==> config.mk <==
export PLATFORM = asap7
export DESIGN_NAME = seeg_stim_sequencer
export DESIGN_NICKNAME = d
export VERILOG_FILES = /design/src/rtl/seeg_stim_sequencer.sv
export SDC_FILE = /design/constraint.sdc
export NUM_CORES = 1
export LEC_CHECK = 0
export BUFFER_PORTS_ARGS = -buffer_cell BUFx2_ASAP7_75t_R
export CAP_MARGIN = 20
export CORE_MARGIN = 1
export CORE_UTILIZATION = 54
export CORNER = TC
export DETAILED_ROUTE_END_ITERATION = 16
export PLACE_DENSITY = 0.79
export SYNTH_ARGS = -nofsm -noshare
export SYNTH_HDL_FRONTEND = slang
export SYNTH_SLANG_ARGS = --single-unit
==> constraint.sdc <==
# times in ps, capacitances in fF
create_clock -name clk_i -period 560 [get_ports clk_i]
set_input_delay 56 -clock clk_i [delete_from_list [all_inputs] [get_ports clk_i]]
set_output_delay 56 -clock clk_i [all_outputs]
set_load 10 [all_outputs]
==> src/rtl/seeg_stim_sequencer.sv <==
// seeg_stim_sequencer: biphasic stimulation timing for the sEEG front end, durations counted in frame ticks
module seeg_stim_sequencer #(
    parameter int CNT_W = 16,
    parameter int AMP_W = 8
) (
    input  logic             clk_i,
    input  logic             rstn_i,
    input  logic             tick_i,
    input  logic             stim_finite_mode_start_i,
    input  logic             stim_infinite_mode_start_i,
    input  logic             stim_infinite_mode_stop_i,
    input  logic [CNT_W-1:0] stim_pulse_length_i,
    input  logic [AMP_W-1:0] stim_pulse_magnitude_i,
    input  logic [CNT_W-1:0] stim_inter_pulse_delay_i,
    input  logic [CNT_W-1:0] stim_inter_bipulse_delay_i,
    input  logic [CNT_W-1:0] stim_inter_train_delay_i,
    input  logic [CNT_W-1:0] stim_bipulses_per_train_count_i,
    input  logic [CNT_W-1:0] stim_train_count_i,
    input  logic [CNT_W-1:0] stim_charge_recovery_time_i,
    input  logic             stim_rising_edge_first_i,
    output logic             stim_on_o,
    output logic             stim_pol_o,
    output logic [AMP_W-1:0] stim_amp_o,
    output logic             charge_recovery_o,
    output logic             busy_o,
    output logic             done_o,
    output logic             cfg_error_o
);
    typedef enum logic [2:0] {IDLE, PH1, IPD, PH2, IBD, RECOV, ITD} state_e;
    localparam logic [CNT_W-1:0] ONE = CNT_W'(1);
    state_e           state_q, state_d, post_recov, to_recov;
    logic [CNT_W-1:0] cnt_q, cnt_d, bp_q, bp_d, tr_q, tr_d, dur;
    logic [CNT_W-1:0] len_q, ipd_q, ibd_q, itd_q, bpn_q, trn_q, rec_q;
    logic [AMP_W-1:0] mag_q;
    logic             ref_q, inf_q, stop_q, stop_d, done_q, done_d, err_q, err_d;
    logic             start, bad, accept, expire, stop_now, more_tr, last_bp;
    assign start  = stim_finite_mode_start_i | stim_infinite_mode_start_i;
    assign bad    = stim_pulse_length_i == '0 || stim_bipulses_per_train_count_i == '0 ||
                    (stim_finite_mode_start_i && stim_train_count_i == '0);
    assign dur    = (state_q == PH1 || state_q == PH2) ? len_q :
                    state_q == IPD   ? ipd_q :
                    state_q == IBD   ? ibd_q :
                    state_q == RECOV ? rec_q :
                    state_q == ITD   ? itd_q : '0;
    assign expire = tick_i && cnt_q == dur - ONE;
    // A stop strobe counts on the clk it arrives, even when a tick lands on the same clk
    assign stop_now   = stop_q | (stim_infinite_mode_stop_i & inf_q & (state_q != IDLE));
    assign more_tr    = inf_q ? !stop_now : (tr_q + ONE < trn_q);
    assign last_bp    = stop_now || (bp_q + ONE == bpn_q);
    assign post_recov = more_tr ? (itd_q == '0 ? PH1 : ITD) : IDLE;
    assign to_recov   = rec_q == '0 ? post_recov : RECOV;
    // Next-state: zero-length delay states are resolved in the same clk so they never appear
    always_comb begin
        state_d = state_q;
        cnt_d   = tick_i ? cnt_q + ONE : cnt_q;
        bp_d    = bp_q;
        tr_d    = tr_q;
        err_d   = 1'b0;
        accept  = 1'b0;
        case (state_q)
            IDLE: begin
                cnt_d = '0;
                if (start) begin
                    err_d   = bad;
                    accept  = !bad;
                    state_d = bad ? IDLE : PH1;
                    bp_d    = '0;
                    tr_d    = '0;
                end
            end
            PH1: if (expire) state_d = ipd_q == '0 ? PH2 : IPD;
            IPD: if (expire) state_d = PH2;
            PH2: if (expire) begin
                bp_d    = last_bp ? '0 : bp_q + ONE;
                state_d = last_bp ? to_recov : (ibd_q == '0 ? PH1 : IBD);
                if (last_bp && rec_q == '0 && more_tr) tr_d = tr_q + ONE;
            end
            IBD: if (stop_now) state_d = to_recov; else if (expire) state_d = PH1;
            RECOV: if (expire) begin
                state_d = post_recov;
                if (more_tr) tr_d = tr_q + ONE;
            end
            ITD: if (stop_now) state_d = to_recov; else if (expire) state_d = PH1;
            default: state_d = IDLE;
        endcase
        if (state_d != state_q) cnt_d = '0;
        done_d = state_d == IDLE && state_q != IDLE;
        stop_d = state_d == IDLE ? 1'b0 : stop_now;
    end
    // Sequencer state, tick counter and bipulse/train indices
    always_ff @(posedge clk_i or negedge rstn_i) begin
        if (!rstn_i) begin
            state_q <= IDLE;
            cnt_q   <= '0;
            bp_q    <= '0;
            tr_q    <= '0;
            stop_q  <= 1'b0;
            done_q  <= 1'b0;
            err_q   <= 1'b0;
        end else begin
            state_q <= state_d;
            cnt_q   <= cnt_d;
            bp_q    <= bp_d;
            tr_q    <= tr_d;
            stop_q  <= stop_d;
            done_q  <= done_d;
            err_q   <= err_d;
        end
    end
    // Configuration snapshot taken only on an accepted start, so mid-run edits are inert
    always_ff @(posedge clk_i or negedge rstn_i) begin
        if (!rstn_i) begin
            len_q <= '0;
            ipd_q <= '0;
            ibd_q <= '0;
            itd_q <= '0;
            bpn_q <= '0;
            trn_q <= '0;
            rec_q <= '0;
            mag_q <= '0;
            ref_q <= 1'b0;
            inf_q <= 1'b0;
        end else if (accept) begin
            len_q <= stim_pulse_length_i;
            ipd_q <= stim_inter_pulse_delay_i;
            ibd_q <= stim_inter_bipulse_delay_i;
            itd_q <= stim_inter_train_delay_i;
            bpn_q <= stim_bipulses_per_train_count_i;
            trn_q <= stim_train_count_i;
            rec_q <= stim_charge_recovery_time_i;
            mag_q <= stim_pulse_magnitude_i;
            ref_q <= stim_rising_edge_first_i;
            inf_q <= !stim_finite_mode_start_i;
        end
    end
    assign stim_on_o         = state_q == PH1 || state_q == PH2;
    assign stim_pol_o        = (state_q == PH1 && ref_q) || (state_q == PH2 && !ref_q);
    assign stim_amp_o        = stim_on_o ? mag_q : '0;
    assign charge_recovery_o = state_q == RECOV;
    assign busy_o            = state_q != IDLE;
    assign done_o            = done_q;
    assign cfg_error_o       = err_q;
endmodule

==> results of run 1 <==
worst max-delay path, stage by stage, from the launching register on:
cell         delay [ps]
DFFASRHQNx1          81
INVx2                28
OR3x1                32
BUFx3                28
OA22x2               25
AND4x1               37
BUFx3                22
AND3x1               28
AND3x1               28
XNOR2x2              40
AND5x1               29
BUFx3                21
AO21x1               24
NAND3x1              27
NOR3x1               24
AOI211x1             22
BUFx6f               27
AND4x2               36
timing repair:
item / 4_1_cts / 5_1_grt
hold buffers: 137 / 42
resized for setup: 18 / 9
endpoints found under the setup margin: 51 / 49
endpoints found under the hold margin: 125 / 42
setup buffers: 9 / 3
cloned: 2 / 1
pin swaps: 13 / 7
metrics by stage:
step                      TNS, ps  utilization (%)  power (W)  std cells
after CTS                    -343             71.2    0.00202       1826
final                        -581             72.5    0.00205       1872
after floorplan              -330                -    0.00147       1328
after global routing        -1049             72.5    0.00210       1872
after global placement       -746             64.7    0.00165       1646
after detailed placement    -1124             64.7    0.00167       1646
state kept, by name, indices dropped and copies added, names as in the netlist, 3 cells and up:
signal,cells
bp_q,16
bpn_q,16
cnt_q,16
ibd_q,16
ipd_q,16
itd_q,16
len_q,16
rec_q,16
tr_q,16
trn_q,16
mag_q,8
state_q,3
cell usage in the layout, fill, tap and decap left out, types with 40 or more instances in the layout:
cell | synthesis | final
AND2x2 | 45 | 43
AO21x1 | 183 | 182
BUFx2 | 53 | 318
BUFx3 | 10 | 104
DFFASRHQNx1 | 176 | 176
INVx1 | 68 | 67
NAND2x1 | 41 | 40
NOR2x1 | 133 | 132
OR3x1 | 63 | 62
TIEHIx1 | 1 | 176
XNOR2x2 | 47 | 47
area by class of cell:
class / instances / area [µm²] / share of cell area, %
multi-input cells: 840 / 88.2 / 41.4
flip-flops and latches: 176 / 66.7 / 31.3
repair buffers: 450 / 36.4 / 17.1
tie cells: 176 / 7.70 / 3.61
well taps: 126 / 3.67 / 1.72
clock buffers: 18 / 3.57 / 1.68
clock inverters: 14 / 3.41 / 1.60
inverters: 72 / 3.30 / 1.55
power groups by stage:
stage | sequential, W | combinational (W) | clock [W]
CTS | 0.000691 | 0.00100 | 0.000329
finish | 0.000695 | 0.00102 | 0.000330
floorplan | 0.000659 | 0.000814 | 0
global placement | 0.000699 | 0.000953 | 0
detailed placement | 0.000699 | 0.000968 | 0
global route | 0.000703 | 0.00106 | 0.000340
logic make-up (layout without fill, tap and decap cells):
| kind of cell | count (synthesis) | count (layout) |
|---|---|---|
| AOI/OAI and AO/OA | 328 | 329 |
| xor gates and xnor gates | 62 | 63 |
| buffers and inverters | 139 | 554 |
| DFF | 176 | 176 |
| other | 1 | 176 |
| and+or+nand+nor | 447 | 448 |
layer usage:
layer	track usage (%)	routed length (µm)
M2	30.3	1380
M3	26.9	2070
M4	3.21	503
M5	3.07	122
M6	0	0
M7	0	0
worst paths after layout:
path,start,endpoint,cells after the start
worst min-delay path,stim_pulse_length_i[9],len_q[9],3
min in group asynchronous,rstn_i,trn_q[8],2
worst max-delay path,state_q[2],cnt_q[13],17
worst max register to register,state_q[2],cnt_q[13],17
worst min register to register,bp_q[15],bp_q[15],1
max in group asynchronous,rstn_i,ipd_q[10],3
==> run metrics, run 1 <==
Die Y=a little under 20 µm; Mapped Cells=about 1200; Startpoint Class=flop; Synth area leader=DFFASRHQNx1; Sw Share=39.8%; Max-slew headroom=roughly a quarter; synthesized cell area=about 160 µm²; Pwr Density=slightly below 10000 nW/µm²; Core Area=just under 300 µm²; minimum clock period=between 500 and 600 ps; Post-synth ARST share=100%; clock latency on the worst-skew pair=slightly above 90 ps; Max Slew Vio Count=0; FF+latch count, synth=roughly 180; die width=about 19 µm; Design Area, Final=around 210 µm²; Top FF cell, synth=DFFASRHQNx1; WS Path Type=flop to flop; Final GP Congestion=between 0.6 and 0.7; area growth from synthesis to final layout=31.2%; Num CTS Buffers=17; Fin Clk Skew=around 8.6 ps; max-cap viol count=0; min-delay worst type=primary input to flop; Crit path arrival time=around 660 ps; Remaining Overflow, GRT=0; worst hold margin=approximately 3.7 ps; pre-CTS setup slack=-35.6 ps; Reg2Reg Setup Slack=-28 ps; post-synthesis xor/xnor area fraction=roughly 6.1%; first-pass GRT wire length=6.14 mm; clk sinks=176; sequential power share=between 30% and 40%; Commonest cells post-synth=AO21x1 (183), DFFASRHQNx1 (176), NOR2x1 (133); Cell variety after synth=47; vias in the first global route=between 10000 and 15000; largest family of logic cells by synthesized area=simple AND/OR/NAND/NOR gates; P_int=between 0.001 and 0.0015 W; Max H-tree Level=4; Mean Syn Cell Area=0.141 µm²; CTS root buf=BUFx4; Cell Rows=63; most instantiated library cell after synthesis=AO21x1; 1st-pass router iterations=6; gr usage total=13.0%; dpl hpwl=around 2.9 mm; Compound-Gate Fraction of Synth Area=a little over a fifth; initial core utilization=between 50 and 60%; initial drt markers=337; Post-DRT Antenna Nets=0; Final nets=1860; Leakage Power=approximately 170 nW; status=finished, violations left; FMAX=1700 MHz; per-cell routed wire length=about 2.2 µm; Clock Path Buffers=2; DRC Markers=0; Simple-Gate Fraction of Synth Area=between 20% and 30%; sequential area share after synthesis=approximately two fifths; RSZ-0062 raised after global routing=yes; total wire length=a little over 4 mm; fin crit share=105%; violated checks=setup timing; post-synthesis adder-cell area fraction=0%; Worst Setup End Kind=flop; crit-path max FO=16; Synthesis Warnings=1; net switching power=about 0.00082 W; worst slew pin tran=238 ps; maximum vdd drop=between 4000 and 5000 µV; final hold violation count=0; worst setup margin=-28.5 ps; ANT cells=0; fillers=1363; fraction of layout cells with a size suffix above 1=between 40% and 50%; count of input and output buffers=between 100 and 150; CTS tree=built; WP data required=~630 ps; power share of the clock group=between 15 and 20%; dpl cell area=between 150 and 200 µm²; die area=~370 µm²; Logic pwr share=roughly 50%; CTS clock-pin slew for the worst setup and hold paths=about 20 ps; top area cells in the synthesized netlist=DFFASRHQNx1 (41%), AO21x1 (9.9%), NOR2x1 (7.2%); via count=~14000; via/cell ratio=7.36; Setup-failing EPs final=between 40 and 50; io pins=about 140; Yosys top cell area share=around two fifths; pin count of the biggest net entering global routing=123
(Power assumes the default switching activity.)
==> run 2: changes to the inputs <==
--- a/config.mk
+++ b/config.mk
@@ -8,10 +8,10 @@
 export BUFFER_PORTS_ARGS = -buffer_cell BUFx2_ASAP7_75t_R
 export CAP_MARGIN = 20
 export CORE_MARGIN = 1
-export CORE_UTILIZATION = 54
+export CORE_UTILIZATION = 50
 export CORNER = TC
 export DETAILED_ROUTE_END_ITERATION = 16
-export PLACE_DENSITY = 0.79
+export PLACE_DENSITY = 0.74
 export SYNTH_ARGS = -nofsm -noshare
 export SYNTH_HDL_FRONTEND = slang
 export SYNTH_SLANG_ARGS = --single-unit
==> run metrics, run 2 (synthesis results as in run 1) <==
CTS root buf=BUFx4; Fin Clk Skew=slightly below 8 ps; ANT cells=0; final hold violation count=0; initial drt markers=between 300 and 400; first-pass GRT wire length=approximately 6 mm; dpl hpwl=2.91 mm; Crit path arrival time=about 650 ps; io pins=around 140; Num CTS Buffers=17; worst hold margin=just under 4 ps; P_int=0.00122 W; Clock Path Buffers=2; CTS tree=built; Sw Share=~40%; fin crit share=104%; Max H-tree Level=4; Cell Rows=66; wl on M2=approximately 1.4 mm; Setup-failing EPs final=38; maximum vdd drop=between 3000 and 4000 µV; Max Slew Vio Count=0; die width=20.0 µm; via count=13588; per-cell routed wire length=2.13 µm; Max-slew headroom=between 20% and 30%; Placed Cells=roughly 1600; footprint of the multi-input gates=a little under 90 µm²; pin count of the biggest net entering global routing=105; 1st-pass router iterations=4; Final GP Congestion=~0.60; WS Path Type=flop to flop; CTS clock-pin slew for the worst setup and hold paths=19 ps; vias in the first global route=12139; area growth from synthesis to final layout=31.6%; Post-DRT Antenna Nets=0; total wire length=between 4 and 5 mm; Final nets=~1900; WL M3=about 2 mm; Pwr Density=between 9000 and 10000 nW/µm²; worst setup margin=-20.3 ps; WP data required=629 ps; RSZ-0062 raised after global routing=yes; die area=roughly 400 µm²; status=finished, violations left; gr usage total=11.8%; net switching power=~0.0008 W; violated checks=setup timing; most frequent cells in the layout=BUFx2 (336), AO21x1 (182), DFFASRHQNx1 (176), TIEHIx1 (176), NOR2x1 (133); sequential power share=34.2%; commonest non-fill, non-tap cell in the layout=BUFx2; M4 routed WL=453 µm; Die Y=about 20 µm; Worst Setup End Kind=flop; max-cap viol count=0; min-delay worst type=primary input to flop; final non-filler cell total=1894; crit-path max FO=5; Register Area=roughly 67 µm²; FMAX=around 1700 MHz; count of input and output buffers=140; minimum clock period=580 ps; via/cell ratio=between 7 and 8; DRC Markers=0; Logic pwr share=between 50% and 60%; fillers=1573; power share of the clock group=15.5%; Remaining Overflow, GRT=0; total negative slack=-436 ps; worst slew pin tran=about 250 ps; fraction of layout cells with a size suffix above 1=41.1%; Core Area=320 µm²; clock latency on the worst-skew pair=between 90 and 100 ps; Startpoint Class=flop; clk sinks=176; Leakage Power=roughly 170 nW; initial core utilization=around 50%
run 2: changes by cell type in the layout (fill, tap and decap cells not counted), moves of 2 or more:
| cell | delta |
|---|---|
| AND5x1 | -2 |
| BUFx10 | -2 |
| BUFx2 | +18 |
| BUFx3 | +2 |
| CKINVDCx5p33 | +3 |
| CKINVDCx6p67 | -2 |
| INVx4 | +2 |
run 2: final timing paths:
check | startpoint | end | slack, ps | cells past startpoint
worst max-delay path | tr_q[4] | done_o | -20 | 16
worst min-delay path | stim_bipulses_per_train_count_i[6] | bpn_q[6] | 4 | 3
worst max register to register | tr_q[4] | done_o | -20 | 16
worst min register to register | bp_q[15] | bp_q[15] | 70 | 1
max in group asynchronous | rstn_i | bp_q[4] | 379 | 4
min in group asynchronous | rstn_i | rec_q[7] | 6 | 3
run 2: cell type report:
class                      count  share of cell area, %
tie                          176                   3.60
clock buffer                  18                   1.61
multi-input combinational    839                   41.2
sequential                   176                   31.2
inverter                      72                   1.54
timing repair buffer         467                   17.5
clock inverter                14                   1.51
tap                          132                   1.80
run 2: per-layer routing:
layer	share of wire [%]	track usage (%)	vias to the layer above
M7	0	0	-
M6	0	0	0
M5	2.8	2.96	0
M4	11	3.29	98
M3	50	23.6	960
M2	36	28.2	7423
M1	-	-	5107
run 2: critical path, cell delays in order (launching register included):
cell,delay (ps)
DFFASRHQNx1,61
OR5x1,67
OR3x1,49
BUFx3,30
OR2x2,23
AO32x1,31
AO211x2,27
OR4x1,37
AO32x2,43
BUFx6f,22
NAND2x2,15
BUFx3,23
AO21x1,26
NOR3x1,25
NOR3x2,18
AND4x1,37
AND2x2,24
run 2: timing repair:
action / CTS / global route
hold buffers: 126 / 70
cloned: 3 / 0
setup buffers: 12 / 2
pin swaps: 10 / 5
setup endpoints to repair: 42 / 49
hold endpoints to repair: 179 / 80
resized for setup: 13 / 8
run 2: stage by stage:
step                setup WS [ps]  area, µm²  utilization [%]  power [W]
CTS                         -17.0        208             64.9    0.00201
finish                      -20.3        214             66.7    0.00203
detailed placement          -19.1        190             59.4    0.00167
floorplan                   -33.9        170                -    0.00147
global route                -32.8        214             66.7    0.00208
global placement            -18.8        190             59.4    0.00165
run 2: power by group through the flow:
stage | clock (W) | combinational (W) | sequential, W
6_report | 0.000314 | 0.00102 | 0.000694
5_1_grt | 0.000325 | 0.00106 | 0.000701
4_1_cts | 0.000315 | 0.00100 | 0.000690
3_5_place_dp | 0 | 0.000968 | 0.000698
3_3_place_gp | 0 | 0.000955 | 0.000699
2_1_floorplan | 0 | 0.000814 | 0.000659
==> run 3: changes to the inputs <==
--- a/config.mk
+++ b/config.mk
@@ -11,7 +11,7 @@
 export CORE_UTILIZATION = 50
 export CORNER = TC
 export DETAILED_ROUTE_END_ITERATION = 16
-export PLACE_DENSITY = 0.74
+export PLACE_DENSITY_LB_ADDON = 0.2
 export SYNTH_ARGS = -nofsm -noshare
 export SYNTH_HDL_FRONTEND = slang
 export SYNTH_SLANG_ARGS = --single-unit
==> run metrics, run 3 (synthesis results as in run 1) <==
Final GP Congestion=slightly below 0.6; Leakage Power=172 nW; Max-slew headroom=between 9 and 10%; footprint of the multi-input gates=between 80 and 90 µm²; Final nets=approximately 1900; via/cell ratio=~7.2; M4 routed WL=approximately 430 µm; max incr delay on CP=~74 ps; Max H-tree Level=4; Remaining Overflow, GRT=0; Reg2Reg Depth=15; io pins=141; pin count of the biggest net entering global routing=between 150 and 200; final non-filler cell total=about 1900; Crit path arrival time=between 600 and 700 ps; Startpoint Class=flop; per-cell routed wire length=around 2.1 µm; initial drt markers=about 400; Num CTS Buffers=17; clock latency on the worst-skew pair=between 90 and 100 ps; worst reg2reg startpoint=state_q[0]; CTS clock-pin slew for the worst setup and hold paths=~20 ps; CTS root buf=BUFx4; die width=roughly 20 µm; die area=between 400 and 500 µm²; minimum clock period=577 ps; Max Slew Vio Count=0; Core Area=between 300 and 400 µm²; most frequent cells in the layout=BUFx2 (338), AO21x1 (182), DFFASRHQNx1 (176), TIEHIx1 (176), NOR2x1 (132); Cell Rows=66; via count=approximately 14000; max-cap viol count=0; first-pass GRT wire length=between 6 and 7 mm; Fin Clk Skew=~7.6 ps; total wire length=~4 mm; clk sinks=between 150 and 200; wl on M2=around 1.5 mm; RR Endpoint=cnt_q[11]; status=finished, violations left; Placed Cells=approximately 1700; Die Y=approximately 20 µm; gr usage total=a little under an eighth; commonest non-fill, non-tap cell in the layout=BUFx2; Post-DRT Antenna Nets=0; WS Path Type=flop to flop; initial core utilization=roughly half; Register Area=approximately 67 µm²; maximum vdd drop=roughly 3500 µV; CP top delay family=simple AND/OR/NAND/NOR gates; DRC Markers=0; WL M3=between 2 and 2.5 mm; WP data required=~630 ps; pre-CTS setup slack=-19.4 ps; WP buf/inv=3; count of input and output buffers=140; total negative slack=-339 ps; vias in the first global route=12291; worst path cell trace=BUFx4f, OR3x1, AO21x1, AND4x1, AND5x2, AND3x1, XNOR2x2, AND2x2, AND5x2, BUFx6f, AND5x1, OR3x1, AOI211x1, BUFx6f, AND4x2; 1st-pass router iterations=4; min-delay worst type=primary input to async pin; area growth from synthesis to final layout=32.6%; fraction of layout cells with a size suffix above 1=roughly two fifths; RSZ-0062 raised after global routing=yes; fillers=about 1600; Clock Path Buffers=2; ANT cells=0; Setup-failing EPs final=39; violated checks=setup timing; CP max-delay cell=DFFASRHQNx1; Worst Setup End Kind=flop; CP Depth=15; Reg2Reg Setup Slack=-17 ps; dpl hpwl=roughly 2.9 mm; final hold violation count=0; FMAX=between 1500 and 2000 MHz; fin crit share=103%; worst slew pin tran=~290 ps; crit-path max FO=23; worst setup margin=-17.5 ps; Pwr Density=9510 nW/µm²; CTS tree=built
## run 3: changes by cell type in the layout (fill, tap and decap cells not counted), sizes merged
cell | before | now
CKINVDC | 8 | 6
BUF | 485 | 496
INV | 78 | 80
AO21 | 183 | 184
AOI21 | 14 | 13
## run 3: routing by layer
metal / GRT usage [%] / share of wire (%) / up-vias
M4: 3.14 / 11 / 102
M7: 0 / 0 / -
M3: 23.8 / 50 / 890
M6: 0 / 0 / 0
M2: 28.8 / 37 / 7513
M5: 2.86 / 2.7 / 0
M1: - / - / 5128
## run 3: where the power goes
group          switching [W]  total (W)  internal [W]  leakage (nW)
clock               0.000167   0.000316      0.000149          7.41
combinational       0.000483    0.00104      0.000559           136
sequential          0.000157   0.000690      0.000533          28.7
## run 3: worst max-delay path by stage
stage / startpoint / to
6_report: state_q[0] / cnt_q[11]
5_1_grt: state_q[1] / cnt_q[9]
2_1_floorplan: bp_q[4] / cnt_q[11]
3_5_place_dp: state_q[0] / cnt_q[11]
4_1_cts: state_q[0] / cnt_q[11]
3_3_place_gp: state_q[0] / cnt_q[13]
## run 3: through the flow
| step | instance area [µm²] | power, W | hold slack (ps) | util, % |
|---|---|---|---|---|
| 2_1_floorplan | 170 | 0.00147 | 34.8 | - |
| 6_report | 215 | 0.00205 | 3.85 | 67.2 |
| 3_5_place_dp | 191 | 0.00168 | 70.3 | 59.8 |
| 4_1_cts | 210 | 0.00203 | 0.0310 | 65.7 |
| 3_3_place_gp | 191 | 0.00167 | 69.6 | 59.8 |
| 5_1_grt | 215 | 0.00211 | -2.42 | 67.2 |
## run 3: final cells by class
| type | instances | area share [%] |
|---|---|---|
| Multi-Input combinational cell | 839 | 40.8 |
| Sequential cell | 176 | 31.0 |
| Timing Repair Buffer | 478 | 18.3 |
| Tie cell | 176 | 3.58 |
| Tap cell | 132 | 1.79 |
| Clock buffer | 18 | 1.65 |
| Inverter | 72 | 1.54 |
| Clock inverter | 14 | 1.35 |
## run 3: timing repair
item	in CTS	in global routing
cloned	1	1
pin swaps	14	14
hold buffers	147	52
gates resized for setup	13	11
endpoints found under the hold margin	119	56
setup buffers	10	2
setup endpoints to repair	49	50
## run 3: worst reg2reg max path, delay by kind of cell (launching register included)
| kind | cells | stage delay [ps] |
|---|---|---|
| flip-flops | 1 | 74 |
| AND/OR/NAND/NOR | 9 | 306 |
| buffers and inverters | 3 | 93 |
| AO/OA/AOI/OAI | 2 | 47 |
| XOR/XNOR | 1 | 38 |
